<file path="src/rtl/mem_bus_ctrl.sv">
// MEM-stage access controller: routes EX loads/stores to the zero-wait
// scratch-pad (SPM) or to the shared system bus. On the bus it runs a
// request/grant/ready handshake and raises busy while the access is pending.
module mem_bus_ctrl #(
  parameter int          ADDR_W     = 30,
  parameter int          DATA_W     = 32,
  parameter logic [2:0]  SPM_REGION = 3'h7
) (
  input  logic              clk,
  input  logic              reset,
  // EX side
  input  logic              req,
  input  logic              rw,
  input  logic [ADDR_W-1:0] addr,
  input  logic [DATA_W-1:0] wr_data,
  input  logic              stall,
  input  logic              flush,
  output logic [DATA_W-1:0] rd_data,
  output logic              busy,
  // scratch-pad side (combinational)
  output logic              spm_as,
  output logic              spm_rw,
  output logic [ADDR_W-1:0] spm_addr,
  output logic [DATA_W-1:0] spm_wr_data,
  input  logic [DATA_W-1:0] spm_rd_data,
  // system bus side (registered)
  output logic              bus_req,
  input  logic              bus_grant,
  output logic              bus_as,
  output logic              bus_rw,
  output logic [ADDR_W-1:0] bus_addr,
  output logic [DATA_W-1:0] bus_wr_data,
  input  logic              bus_rdy,
  input  logic [DATA_W-1:0] bus_rd_data
);

  typedef enum logic [1:0] {
    IDLE   = 2'd0,
    REQ    = 2'd1,
    ACCESS = 2'd2,
    STALL  = 2'd3
  } state_e;

  state_e              state_q, state_d;
  logic                bus_req_q, bus_req_d;
  logic                bus_as_q, bus_as_d;
  logic                bus_rw_q, bus_rw_d;
  logic [ADDR_W-1:0]   bus_addr_q, bus_addr_d;
  logic [DATA_W-1:0]   bus_wr_data_q, bus_wr_data_d;
  logic [DATA_W-1:0]   rd_buf_q, rd_buf_d;

  logic spm_hit;

  // Top three address bits pick the scratch-pad region.
  assign spm_hit = (addr[ADDR_W-1:ADDR_W-3] == SPM_REGION);

  // SPM control follows EX directly; only the strobe is qualified.
  assign spm_rw      = rw;
  assign spm_addr    = addr;
  assign spm_wr_data = wr_data;

  assign bus_req     = bus_req_q;
  assign bus_as      = bus_as_q;
  assign bus_rw      = bus_rw_q;
  assign bus_addr    = bus_addr_q;
  assign bus_wr_data = bus_wr_data_q;

  // Next-state and output decode; bus_as defaults low so it pulses one cycle.
  always_comb begin
    state_d       = state_q;
    bus_req_d     = bus_req_q;
    bus_as_d      = 1'b0;
    bus_rw_d      = bus_rw_q;
    bus_addr_d    = bus_addr_q;
    bus_wr_data_d = bus_wr_data_q;
    rd_buf_d      = rd_buf_q;
    rd_data       = '0;
    busy          = 1'b0;
    spm_as        = 1'b0;

    case (state_q)
      IDLE: begin
        if (!flush && req) begin
          if (spm_hit) begin
            spm_as = 1'b1;
            if (rw) rd_data = spm_rd_data;
          end else begin
            busy      = 1'b1;
            bus_req_d = 1'b1;
            state_d   = REQ;
          end
        end
      end

      REQ: begin
        busy = 1'b1;
        // Once granted the access is committed, so grant beats flush.
        if (bus_grant) begin
          bus_as_d      = 1'b1;
          bus_rw_d      = rw;
          bus_addr_d    = addr;
          bus_wr_data_d = wr_data;
          state_d       = ACCESS;
        end else if (flush) begin
          bus_req_d = 1'b0;
          state_d   = IDLE;
        end
      end

      ACCESS: begin
        // A started bus cycle always runs to completion; flush is ignored.
        busy = !bus_rdy;
        if (bus_rdy) begin
          if (bus_rw_q) rd_data = bus_rd_data;
          rd_buf_d  = bus_rd_data;
          bus_req_d = 1'b0;
          state_d   = stall ? STALL : IDLE;
        end
      end

      STALL: begin
        // Pipeline is frozen: keep presenting the captured load result.
        rd_data = rd_buf_q;
        if (!stall) state_d = IDLE;
      end

      default: state_d = IDLE;
    endcase
  end

  // State and bus-side registers with synchronous reset.
  always_ff @(posedge clk) begin
    if (reset) begin
      state_q       <= IDLE;
      bus_req_q     <= 1'b0;
      bus_as_q      <= 1'b0;
      bus_rw_q      <= 1'b1;
      bus_addr_q    <= '0;
      bus_wr_data_q <= '0;
      rd_buf_q      <= '0;
    end else begin
      state_q       <= state_d;
      bus_req_q     <= bus_req_d;
      bus_as_q      <= bus_as_d;
      bus_rw_q      <= bus_rw_d;
      bus_addr_q    <= bus_addr_d;
      bus_wr_data_q <= bus_wr_data_d;
      rd_buf_q      <= rd_buf_d;
    end
  end

endmodule

</file>
<file path="config.mk">
export PLATFORM = ihp-sg13g2
export DESIGN_NAME = mem_bus_ctrl
export DESIGN_NICKNAME = d
export VERILOG_FILES = /design/src/rtl/mem_bus_ctrl.sv
export SDC_FILE = /design/constraint.sdc
export NUM_CORES = 1
export LEC_CHECK = 0
export BUFFER_PORTS_ARGS = -buffer_cell sg13g2_buf_2
export CORE_AREA = 20 20 172 175
export CTS_BUF_LIST = sg13g2_buf_8
export DETAILED_ROUTE_END_ITERATION = 16
export DIE_AREA = 0 0 192 195
export PLACE_DENSITY = 0.79
export SYNTH_ARGS = -nofsm -noshare
export SYNTH_HDL_FRONTEND = slang
export SYNTH_SLANG_ARGS = --single-unit
</file>
<file path="constraint.sdc">
create_clock -name clk -period 1 [get_ports clk]
set_input_delay 0.1 -clock clk [delete_from_list [all_inputs] [get_ports clk]]
set_output_delay 0.1 -clock clk [all_outputs]
set_load 0.005 [all_outputs]
</file>
### Yosys cells after proc, flatten, opt, wreduce, memory -nomap -nowiden

Index checks and enable logic that the tools add are counted.
W data, S select, Z words.

* bits in registers: 99
* output and inout bits: 162
* logic and storage cells: 56

* equality and inequality tests: 11
* mux-type cells: 27
* bitwise logic cells: 1
* reductions and logical operators: 10

Operators with widths (number)
* $mux W32: 5
* $pmux W32 S3: 1
* $mux W2: 7
* $ne A2 B2 Y1 const B: 6
* $mux W1: 11
* $pmux W2 S4: 1
* $pmux W1 S3: 2
* $reduce_and A6 Y1: 1
* $reduce_and A5 Y1: 1
* $eq A2 B2 Y1 const B: 2
* $reduce_and A2 Y1: 2
* $eq A3 B3 Y1 const B: 1
* $ne A3 B3 Y1 const B: 1
* $reduce_bool A3 Y1: 1
* $eq A2 B1 Y1 const B: 1
* $logic_not A1 Y1: 2
* $logic_not A2 Y1: 1
* $reduce_or A2 Y1: 1
* $logic_and A1 B1 Y1: 1
* $not A1 Y1: 1

### Depth between registers and ports, before layout

Gate-level depths: netlist of the first run.

* depth in word-level cells: 4
* depth in mapped cells: 7
* depth with buffers taken out: 3

### Worst setup path before layout of the first run

No wires, ideal clock.

* path kind: reg-to-reg
* from: reg state_q[1]
* to: reg bus_wr_data_q[16] (netlist: bus_wr_data[16])
* setup time: 0.117 ns
* arrival time: 0.842 ns
* required time: 0.883 ns
* setup slack: 0.041 ns
* cell stages (with the launch flop): 8
* buffers on the path: 4
* path through: dfrbpq_1 buf_16 nand3b_1 buf_4 buf_16 buf_16 mux2_1 and2_1

* word-level cells in the longest chain between the ends: 2

Ends and longest elaborated chain
* from (decl): line 44 `state_e state_q, state_d;`
* from (signal assigned): line 142 `state_q <= state_d;`
* $eq A2 B1 Y1: line 81 `case (state_q)`
* $reduce_and A2 Y1 (no line)
* to (signal assigned): line 147 `bus_wr_data_q <= bus_wr_data_d;`
* to (decl): line 49 `logic [DATA_W-1:0] bus_wr_data_q, bus_wr_data_d;`

Every way passes these cells.
A chain may end at the register's enable or synchronous reset.

### Worst setup path after layout of the first run

* from: reg state_q[1]
* to: out rd_data[31]

* word-level cells in the longest chain between the ends: 2
* elaborated cells between the ends (all ways): 4
* those cells by class: 2 x eq/ne; 1 x mux; 1 x reduce/logical

Ends and longest elaborated chain
* $eq A2 B2 Y1 / $logic_not A2 Y1 (equally long branches): line 81
* $pmux W32 S3 *: line 81
* to (decl): line 18 `output logic [DATA_W-1:0] rd_data,`

Every way passes the cells marked *; elsewhere a longest branch is shown, timed or not.

==> results of run 1 <==
==> cell families (layout without fill, tap and decap cells) <==
| logic type | count (synthesis) | after routing |
|---|---|---|
| flops | 99 | 99 |
| compound gates | 72 | 72 |
| other cells | 1 | 99 |
| mux | 94 | 94 |
| buf+inv | 115 | 432 |
| simple gates | 181 | 181 |
==> sequential cells by signal, indices dropped and copies added, names as in the netlist <==
signal and flops:
bus_wr_data 32, rd_buf_q 32, bus_addr 30, state_q 2
bus_as 1, bus_req 1, bus_rw 1
==> layout by cell type (no fill, tap or decap), drive strengths merged <==
master / netlist / layout
nand4: 33 / 33
nor2b: 35 / 35
nand3b: 2 / 2
o21ai: 36 / 36
a22oi: 34 / 34
buf: 113 / 417
and2: 96 / 96
nand2: 3 / 3
and4: 1 / 1
inv: 2 / 15
a21oi: 2 / 2
mux2: 94 / 94
tiehi: 1 / 99
nand2b: 2 / 2
nor2: 6 / 6
or2: 1 / 1
dfrbpq: 99 / 99
nand3: 2 / 2
==> report_power, final <==
part	internal, W	switching, W
Combinational	0.000625	0.000453
Clock	0.00128	0.00100
Sequential	0.00545	0.0000262
Total	0.00736	0.00148
==> metrics by stage <==
step	total power [W]	TNS (ps)	hold WS, ps	cells
2_1_floorplan	0.006012	0	152.7	660
4_1_cts	0.008847	-4690	5.824	971
5_1_grt	0.009165	-15580	13.45	977
3_3_place_gp	0.006454	0	238.7	935
3_5_place_dp	0.006470	-150.3	247.6	935
6_report	0.008840	-8947	21.81	977
==> routing by layer <==
| metal | global-route usage [%] | vias up | routed length [um] |
|---|---|---|---|
| Metal1 | - | 2685 | - |
| Metal2 | 22.81 | 2204 | 14120 |
| Metal3 | 13.19 | 110 | 10770 |
| Metal4 | 0 | 0 | 687 |
| Metal5 | 0 | - | 0 |
==> worst max path at each step <==
stage / cells past startpoint / end / slack [ps] / start
floorplan: 7 / bus_wr_data[16]$_SDFFE_PP0P_ / 40 / state_q[1]$_SDFFE_PP0P_
global placement: 5 / rd_data[3] / 10 / bus_rw$_SDFFE_PP1P_
detailed placement: 7 / rd_data[31] / -50 / state_q[1]$_SDFFE_PP0P_
CTS: 7 / rd_data[31] / -160 / state_q[1]$_SDFFE_PP0P_
global route: 7 / rd_data[9] / -220 / state_q[1]$_SDFFE_PP0P_
finish: 7 / rd_data[31] / -140 / state_q[1]$_SDFFE_PP0P_
==> critical path, stage by stage (launching register included) <==
cell and delay, ps:
dfrbpq_2 190, buf_8 70, nor2_2 100, buf_8 110
buf_16 70, nand4_1 90, o21ai_1 70, buf_2 110
==> area by class of cell <==
type | count | area, um2
fill | 1146 | 8098
sequential | 99 | 4854
timing repair buffer | 400 | 4627
multi-input combinational | 347 | 4153
tie | 99 | 718.5
clock buffer | 17 | 401.0
clock inverter | 13 | 70.76
inverter | 2 | 12.70
==> repair_timing <==
item / in CTS / in global routing
gates cloned: 0 / 0
setup buffers: 6 / 8
endpoints found under the setup margin: 36 / 124
pin swaps: 35 / 8
resized for setup: 37 / 52
==> flow_summary_export.csv, run 1 <==
group,metric,value,unit
outcome,status,"complete, but fails checks",
outcome,violations,"max-fanout violations, negative setup slack",
yosys,yosys-mux-area-fraction,16.77,%
sta,finalCriticalPeriod,1142,ps
setup_path,crit_fanout,8,
power_and_ir_drop,peakVddDrop,13050,uV
floorplanning,fp.dieW,192,um
worst_hold_path,hp-class,"in -> reg",
setup_path,worst_r2r_path_depth,8,
yosys,ys.flop_type,"dfrbpq_1",
place,place.detailed.hpwl,21250,um
setup_path,arrival,1040,ps
yosys,synth.avg_cell_area,18.10,um2
place,portBuffers,295,
worst_hold_path,holdPathStages,2,
job,max_cap_violations,0,
floorplanning,start_util,44.35,%
grt,track_usage,8.750,%
grt,grt_max_degree,17,
floorplanning,boundaryPins,296,
layout,final_area,0.01484,mm2
cts,clkLatencyLatePin,230,ps
sta,hold_viol,0,
routing,vias,4999,
setup_path,reg2reg_from,"state_q[1]$_SDFFE_PP0P_",
floorplanning,core_area,0.02293,mm2
routing,avgViaCountPerCell,5.117,
setup_path,cp_data_required_time,900,ps
worst_hold_path,hold_end,"state_q[1]$_SDFFE_PP0P_",
sta,fin_crit_sh,114.2,%
cts,cts_tree,"built",
yosys,synth_area,0.01017,mm2
setup_path,r2r_setup_slack,-110,ps
routing,wl_per_cell,26.18,um
cts,cts_buffer_depth,2,
yosys,ys_seq_area_share,47.69,%
cts,htree_levels,4,
layout,finalNetCount,1100,
sta,finalSetupViolations,128,
place,place_area,0.01342,mm2
yosys,synthSimpleGateAreaFrac,16.70,%
cts,ctsHoldBuffers,0,
yosys,yosys.cell_types.count,22,
setup_path,endpoint_kind,"output port",
place,routabilityCongestion,0.6170,
grt,grt-ovfl-total,0,
yosys,synth_top_area_cell,"dfrbpq_1",
cts,cts_root_buf,"buf_8",
yosys,synth_xor_area_share,0,%
cts,cts_buffers,17,
sta,final_max_slew_viol_count,0,
grt,grt_pass1_wl,36950,um
floorplanning,rows,40,
power_and_ir_drop,p_leak,626.1,nW
yosys,synth_comb_area_leader,"multiplexers",
place,post-place-ws,-51.57,ps
sta,timing.slew.headroom,92.32,%
yosys,synth_seq_cells,99,
layout,drive_gt1_share,39.82,%
yosys,syn_inst,562,
routing,totalWireLength,25580,um
layout,diodes,0,
sta,rsz0062_at_grt,"true",
sta,drv_fanout,1,
grt,grt_pass1_vias,5182,
floorplanning,taps,0,
cts,numClockSinks,99,
setup_path,critPathKind,"reg -> out",
grt,antenna_found_initial,0,
floorplanning,die_h,195,um
sta,finClkSkew,5.643,ps
setup_path,cp-start-kind,"flop",
routing,dr.pass1.iters,4,
cts,clkSlewWorstSetupHoldPaths,30,ps
yosys,synth.top_cell.area_share,47.69,%
layout,post-route-util,64.69,%
floorplanning,die-area,0.03744,mm2
routing,drtIter0Drc,277,
yosys,yosysMostFrequentCell,"dfrbpq_1",
power_and_ir_drop,p_per_area,595.8,mW/mm2
yosys,synth_common_cells,"dfrbpq_1, and2_1, mux2_1",
worst_hold_path,hp-start,"reset",
routing,ant_nets,0,
sta,worstMarginPinSlew,192.7,ps
sta,worst_slack,-142.1,ps
routing,drc_errors,0,
yosys,yosys-top-cells-area,"dfrbpq_1, mux2_1, and2_1",
yosys,synth_compound_area_share,7.016,%
yosys,yosys_warnings,1,
layout,area_growth_syn_to_layout,45.86,%
setup_path,reg2reg_to,"rd_buf_q[7]$_SDFFE_PP0P_",
sta,fmax,875.6,MHz
No activity file was read; power rests on OpenSTA's default activity.
==> run 2, diff against run 1 <==
- HOLD_SLACK_MARGIN: unset -> 0.03
==> run 2 against run 1 <==
  * Clock skew is 0.72 ps lower
  * Count of clock-buffer cells in the layout stayed put
  * Flip-flop and latch count stayed put
  * Highest routed layer unchanged
  * Sequential power hardly changed
  * The flow still finishes with violations (max-fanout violations, negative setup slack)
  * Largest cell class unchanged
  * First-iteration DRC count is 10% higher
  * Sequential share of layout area hardly changed
  * Fmax is 0.65% lower
==> flow_summary_export.csv, run 2 (synthesis results as in run 1) <==
group,metric,value,unit
outcome,status,"complete, but fails checks",
outcome,violations,"max-fanout violations, negative setup slack",
grt,grt_max_degree,17,
cts,cts_buffer_depth,2,
floorplanning,core_area,0.02293,mm2
sta,finClkSkew,4.923,ps
sta,final_max_slew_viol_count,0,
setup_path,crit_fanout,8,
sta,timing.slew.headroom,92.08,%
place,routabilityCongestion,0.6170,
setup_path,cp_slowest_cell,"dfrbpq_2",
setup_path,arrival,1050,ps
setup_path,cp_top_family,"buffers and inverters",
routing,ant_nets,0,
floorplanning,start_util,44.35,%
grt,grt-ovfl-total,0,
cts,clkSlewWorstSetupHoldPaths,30,ps
sta,finalSetupViolations,128,
layout,layout_commonest_cell,"buf_2",
floorplanning,boundaryPins,296,
routing,totalWireLength,25570,um
worst_hold_path,hp-class,"in -> reg",
layout,multi_input_area,0.004153,mm2
setup_path,worst_r2r_path_depth,8,
layout,finalNetCount,1101,
setup_path,cpPeakStageDelay,190,ps
cts,cts_buffers,17,
grt,antenna_found_initial,0,
place,place.detailed.hpwl,21250,um
layout,regArea,0.004854,mm2
grt,track_usage,8.753,%
cts,numClockSinks,99,
routing,drtIter0Drc,306,
power_and_ir_drop,peakVddDrop,13060,uV
setup_path,r2r_setup_slack,-110,ps
sta,hold_viol,0,
power_and_ir_drop,p_per_area,595.5,mW/mm2
floorplanning,fp.dieW,192,um
floorplanning,die_h,195,um
worst_hold_path,holdPathStages,3,
place,portBuffers,295,
sta,worstMarginPinSlew,198.6,ps
cts,cts_tree,"built",
sta,rsz0062_at_grt,"true",
routing,wl_per_cell,26.15,um
setup_path,endpoint_kind,"output port",
layout,fillers,1145,
floorplanning,taps,0,
layout,drive_gt1_share,39.78,%
job,max_cap_violations,0,
setup_path,crit_buf_inv,4,
sta,fin_crit_sh,115.0,%
setup_path,cp_data_required_time,900,ps
routing,vias,4980,
routing,drc_errors,0,
layout,area_growth_syn_to_layout,46.02,%
routing,dr.pass1.iters,4,
power_and_ir_drop,p_total,0.008845,W
cts,clkLatencyLatePin,230,ps
sta,worst_slack,-149.6,ps
sta,finalCriticalPeriod,1150,ps
floorplanning,die-area,0.03744,mm2
grt,grt_pass1_wl,36960,um
routing,avgViaCountPerCell,5.092,
setup_path,reg2reg_from,"state_q[1]$_SDFFE_PP0P_",
setup_path,reg2reg_to,"rd_buf_q[7]$_SDFFE_PP0P_",
setup_path,crit_path_frequent_cell,"buf_8",
worst_hold_path,hold_end,"bus_rw$_SDFFE_PP1P_",
setup_path,path_cells,"buf_8 -> nor2_2 -> buf_8 -> buf_16 -> nand4_1 -> o21ai_1 -> buf_2",
setup_path,critPathKind,"reg -> out",
layout,diodes,0,
cts,cts_root_buf,"buf_8",
setup_path,cp-start-kind,"flop",
sta,drv_fanout,1,
worst_hold_path,hp-start,"rw",
layout,post-route-util,64.76,%
cts,htree_levels,4,
floorplanning,rows,40,
layout,final_cell_mix,"buf_2, tiehi, dfrbpq_1, and2_1, mux2_1",
power_and_ir_drop,p_leak,625.3,nW
grt,grt_pass1_vias,5186,
sta,fmax,869.9,MHz
run 2: cell types whose count changed in the layout (fill, tap and decap cells not counted), sizes merged:
cell,change
dlygate4sd3,+1
run 2: worst max path at each step:
stage | from | to | slack [ps] | cells past startpoint
after floorplan | state_q[1]$_SDFFE_PP0P_ | bus_wr_data[16]$_SDFFE_PP0P_ | 40 | 7
after detailed placement | state_q[1]$_SDFFE_PP0P_ | rd_data[31] | -50 | 7
final | state_q[1]$_SDFFE_PP0P_ | rd_data[31] | -150 | 7
after global routing | state_q[1]$_SDFFE_PP0P_ | rd_data[9] | -220 | 7
after CTS | state_q[1]$_SDFFE_PP0P_ | rd_data[31] | -160 | 7
after global placement | bus_rw$_SDFFE_PP1P_ | rd_data[3] | 10 | 5
run 2: repair_timing:
action                                 4_1_cts  5_1_grt
setup endpoints to repair                   36      124
hold buffers                                 1        0
pin swaps                                   35        8
resized for setup                           37       52
setup buffers                                6        8
endpoints found under the hold margin        3        0
run 2: worst register-to-register path, stage by stage, from the launching register on:
cell	delay, ps
dfrbpq_2	190
buf_8	70
buf_2	80
buf_2	80
nand3b_1	120
buf_8	140
buf_16	90
mux2_1	140
and2_1	100
run 2: per-stage QoR:
stage	cell area, um2	setup TNS [ps]	cells	worst slack [ps]	hold WS (ps)
after CTS	14200	-4690	972	-157.4	100.8
after detailed placement	13420	-150.3	935	-51.57	247.6
after global routing	14850	-15580	978	-215.8	92.21
after global placement	13420	0	935	12.70	238.7
final	14850	-9199	978	-149.6	101.6
after floorplan	10880	0	660	41.31	152.7
run 2: power by group:
group	total [W]	internal (W)	switching, W
registers	0.00548	0.00545	0.0000263
logic	0.00108	0.000627	0.000454
clock network	0.00228	0.00128	0.00100
run 2: layout make-up:
type	instances	area share [%]
Clock inverter	13	0.4764
Inverter	2	0.08551
Timing Repair Buffer	401	31.26
Multi-Input combinational cell	347	27.96
Tie cell	99	4.838
Sequential cell	99	32.68
Clock buffer	17	2.700
run 2: routing by layer:
| layer | track usage, % | share of wire, % | routed length, um |
|---|---|---|---|
| Metal2 | 22.84 | 56 | 14250 |
| Metal3 | 13.18 | 42 | 10750 |
| Metal4 | 0 | 2.2 | 574 |
| Metal5 | 0 | 0 | 0 |
==> run 3, diff against run 2 <==
- GPL_TIMING_DRIVEN: unset -> 0
==> run 3 against run 2 <==
  * The flow still finishes with violations (max-fanout violations, negative setup slack)
  * Die area is the same
  * Fmax shrank 6.6%
  * Combinational power grew 14%
  * Highest routed layer unchanged
  * First-iteration DRC count shrank 2.6%
  * Critical path depth grew 2
  * Count of clock-buffer cells in the layout is the same
  * Clock power is essentially flat
  * Sequential share of layout area shrank 1.6 points
==> flow_summary_export.csv, run 3 (synthesis results as in run 1) <==
group,metric,value,unit
outcome,status,"complete, but fails checks",
outcome,violations,"max-fanout violations, negative setup slack",
worst_hold_path,hp-class,"in -> reg",
setup_path,crit_buf_inv,6,
sta,hold_viol,0,
grt,grt-ovfl-total,0,
layout,post-route-util,68.01,%
layout,final_cell_mix,"buf_2, buf_1, tiehi, dfrbpq_1, and2_1",
setup_path,cp_top_family,"buffers and inverters",
setup_path,cp_data_required_time,900,ps
place,place_area,0.01389,mm2
sta,finalSetupViolations,126,
layout,finalNetCount,1170,
layout,diodes,0,
layout,regArea,0.004854,mm2
place,place.detailed.hpwl,23180,um
sta,finalCriticalPeriod,1231,ps
sta,final_max_slew_viol_count,0,
cts,clkLatencyLatePin,230,ps
power_and_ir_drop,pwr-share-clk,25.6,%
power_and_ir_drop,p_int,0.007459,W
grt,antenna_found_initial,0,
setup_path,crit_path_frequent_cell,"buf_2",
power_and_ir_drop,power_switching,0.001555,W
floorplanning,die_h,195,um
floorplanning,die-area,0.03744,mm2
routing,drt-metal2-wl,15650,um
cts,numClockSinks,99,
setup_path,cp-start-kind,"input port",
power_and_ir_drop,p_leak,587.6,nW
setup_path,crit_fanout,8,
sta,worstMarginPinSlew,220.9,ps
power_and_ir_drop,p_seq_share,60.8,%
routing,wl_metal4,664,um
layout,drive_gt1_share,37.73,%
sta,finClkSkew,3.092,ps
routing,wl_per_cell,27.06,um
cts,cts_tree,"built",
routing,dr.pass1.iters,5,
floorplanning,taps,0,
job,max_cap_violations,0,
routing,vias,5285,
setup_path,critPathKind,"in -> out",
grt,grt_pass1_wl,41020,um
cts,cts_root_buf,"buf_8",
floorplanning,boundaryPins,296,
floorplanning,start_util,44.35,%
layout,area_growth_syn_to_layout,53.34,%
floorplanning,fp.dieW,192,um
floorplanning,core_area,0.02293,mm2
power_and_ir_drop,p_comb_share,13.6,%
cts,cts_buffers,17,
grt,grt_max_degree,17,
layout,layout_commonest_cell,"buf_2",
routing,drtIter0Drc,298,
cts,clkSlewWorstSetupHoldPaths,30,ps
routing,ant_nets,0,
sta,rsz0062_at_grt,"true",
setup_path,path_cells,"buf_2 -> nor2b_1 -> buf_2 -> buf_2 -> buf_2 -> buf_1 -> nand4_1 -> o21ai_1 -> buf_2",
setup_path,arrival,1130,ps
cts,htree_levels,4,
routing,totalWireLength,28330,um
setup_path,cpPeakStageDelay,180,ps
sta,fin_crit_sh,123.1,%
routing,wl_metal3,12020,um
power_and_ir_drop,p_total,0.009014,W
floorplanning,rows,40,
sta,holdWs,92.31,ps
layout,multi_input_area,0.004142,mm2
cts,cts_buffer_depth,2,
layout,fillers,1130,
power_and_ir_drop,sw_frac_of_total,17.25,%
routing,drc_errors,0,
power_and_ir_drop,p_per_area,578.0,mW/mm2
sta,fmax,812.4,MHz
sta,finalSetupTns,-16100,ps
power_and_ir_drop,peakVddDrop,8341,uV
grt,grt_pass1_vias,5449,
layout,final_area,0.01560,mm2
sta,worst_slack,-230.9,ps
setup_path,cp_slowest_cell,"buf_1",
place,portBuffers,295,
sta,timing.slew.headroom,91.19,%
place,routabilityCongestion,0.6176,
routing,avgViaCountPerCell,5.048,
sta,drv_fanout,1,
grt,track_usage,9.806,%
setup_path,endpoint_kind,"output port",
[run 3: power groups by stage]
stage,Combinational (W),Sequential (W),Clock (W)
floorplan,0.000484,0.00553,0
global placement,0.000926,0.00553,0
detailed placement,0.000980,0.00553,0
CTS,0.00118,0.00548,0.00237
global route,0.00132,0.00548,0.00251
finish,0.00123,0.00548,0.00231
[run 3: metal layers]
layer	GRT usage, %	up-vias	share of wire [%]
Metal1	-	2823	-
Metal2	25.22	2339	55
Metal5	0	-	0
Metal4	0	0	2.3
Metal3	15.05	123	42
[run 3: final timing paths]
check	start	endpoint	slack, ps	depth (start not counted)
worst max-delay path	req	rd_data[11]	-230	9
worst min-delay path	rw	bus_rw$_SDFFE_PP1P_	90	3
worst max register to register	state_q[0]$_SDFFE_PP0P_	bus_wr_data[23]$_SDFFE_PP0P_	-200	10
worst min register to register	bus_req$_SDFFE_PP0P_	bus_req$_SDFFE_PP0P_	330	2
[run 3: worst reg2reg max path, stage delays in order, from the launching register on]
cell	delay, ps
dfrbpq_1	190
buf_8	90
buf_1	90
nand3b_1	90
buf_4	100
buf_16	80
buf_16	80
buf_16	80
buf_16	80
mux2_1	140
and2_1	80
[run 3: cell type report]
| cell class | count | area share, % |
|---|---|---|
| inverters | 2 | 0.08143 |
| flip-flops and latches | 99 | 31.12 |
| clock inverters | 13 | 0.4537 |
| tie cells | 99 | 4.607 |
| plain buffers | 110 | 8.783 |
| repair buffers | 360 | 25.83 |
| multi-input cells | 347 | 26.56 |
| clock buffers | 17 | 2.571 |
[run 3: what timing repair did]
item                       4_1_cts  5_1_grt
hold buffers                     1        0
setup endpoints to repair      133      131
hold endpoints to repair         3        0
setup buffers                   20        1
resized for setup              119       24
pin swaps                       34        8
[run 3: stage by stage]
| step | cells | setup WS, ps |
|---|---|---|
| 3_5_place_dp | 1000 | -889.9 |
| 2_1_floorplan | 660 | 41.31 |
| 4_1_cts | 1049 | -262.4 |
| 3_3_place_gp | 955 | -53.31 |
| 6_report | 1047 | -230.9 |
| 5_1_grt | 1047 | -291.3 |
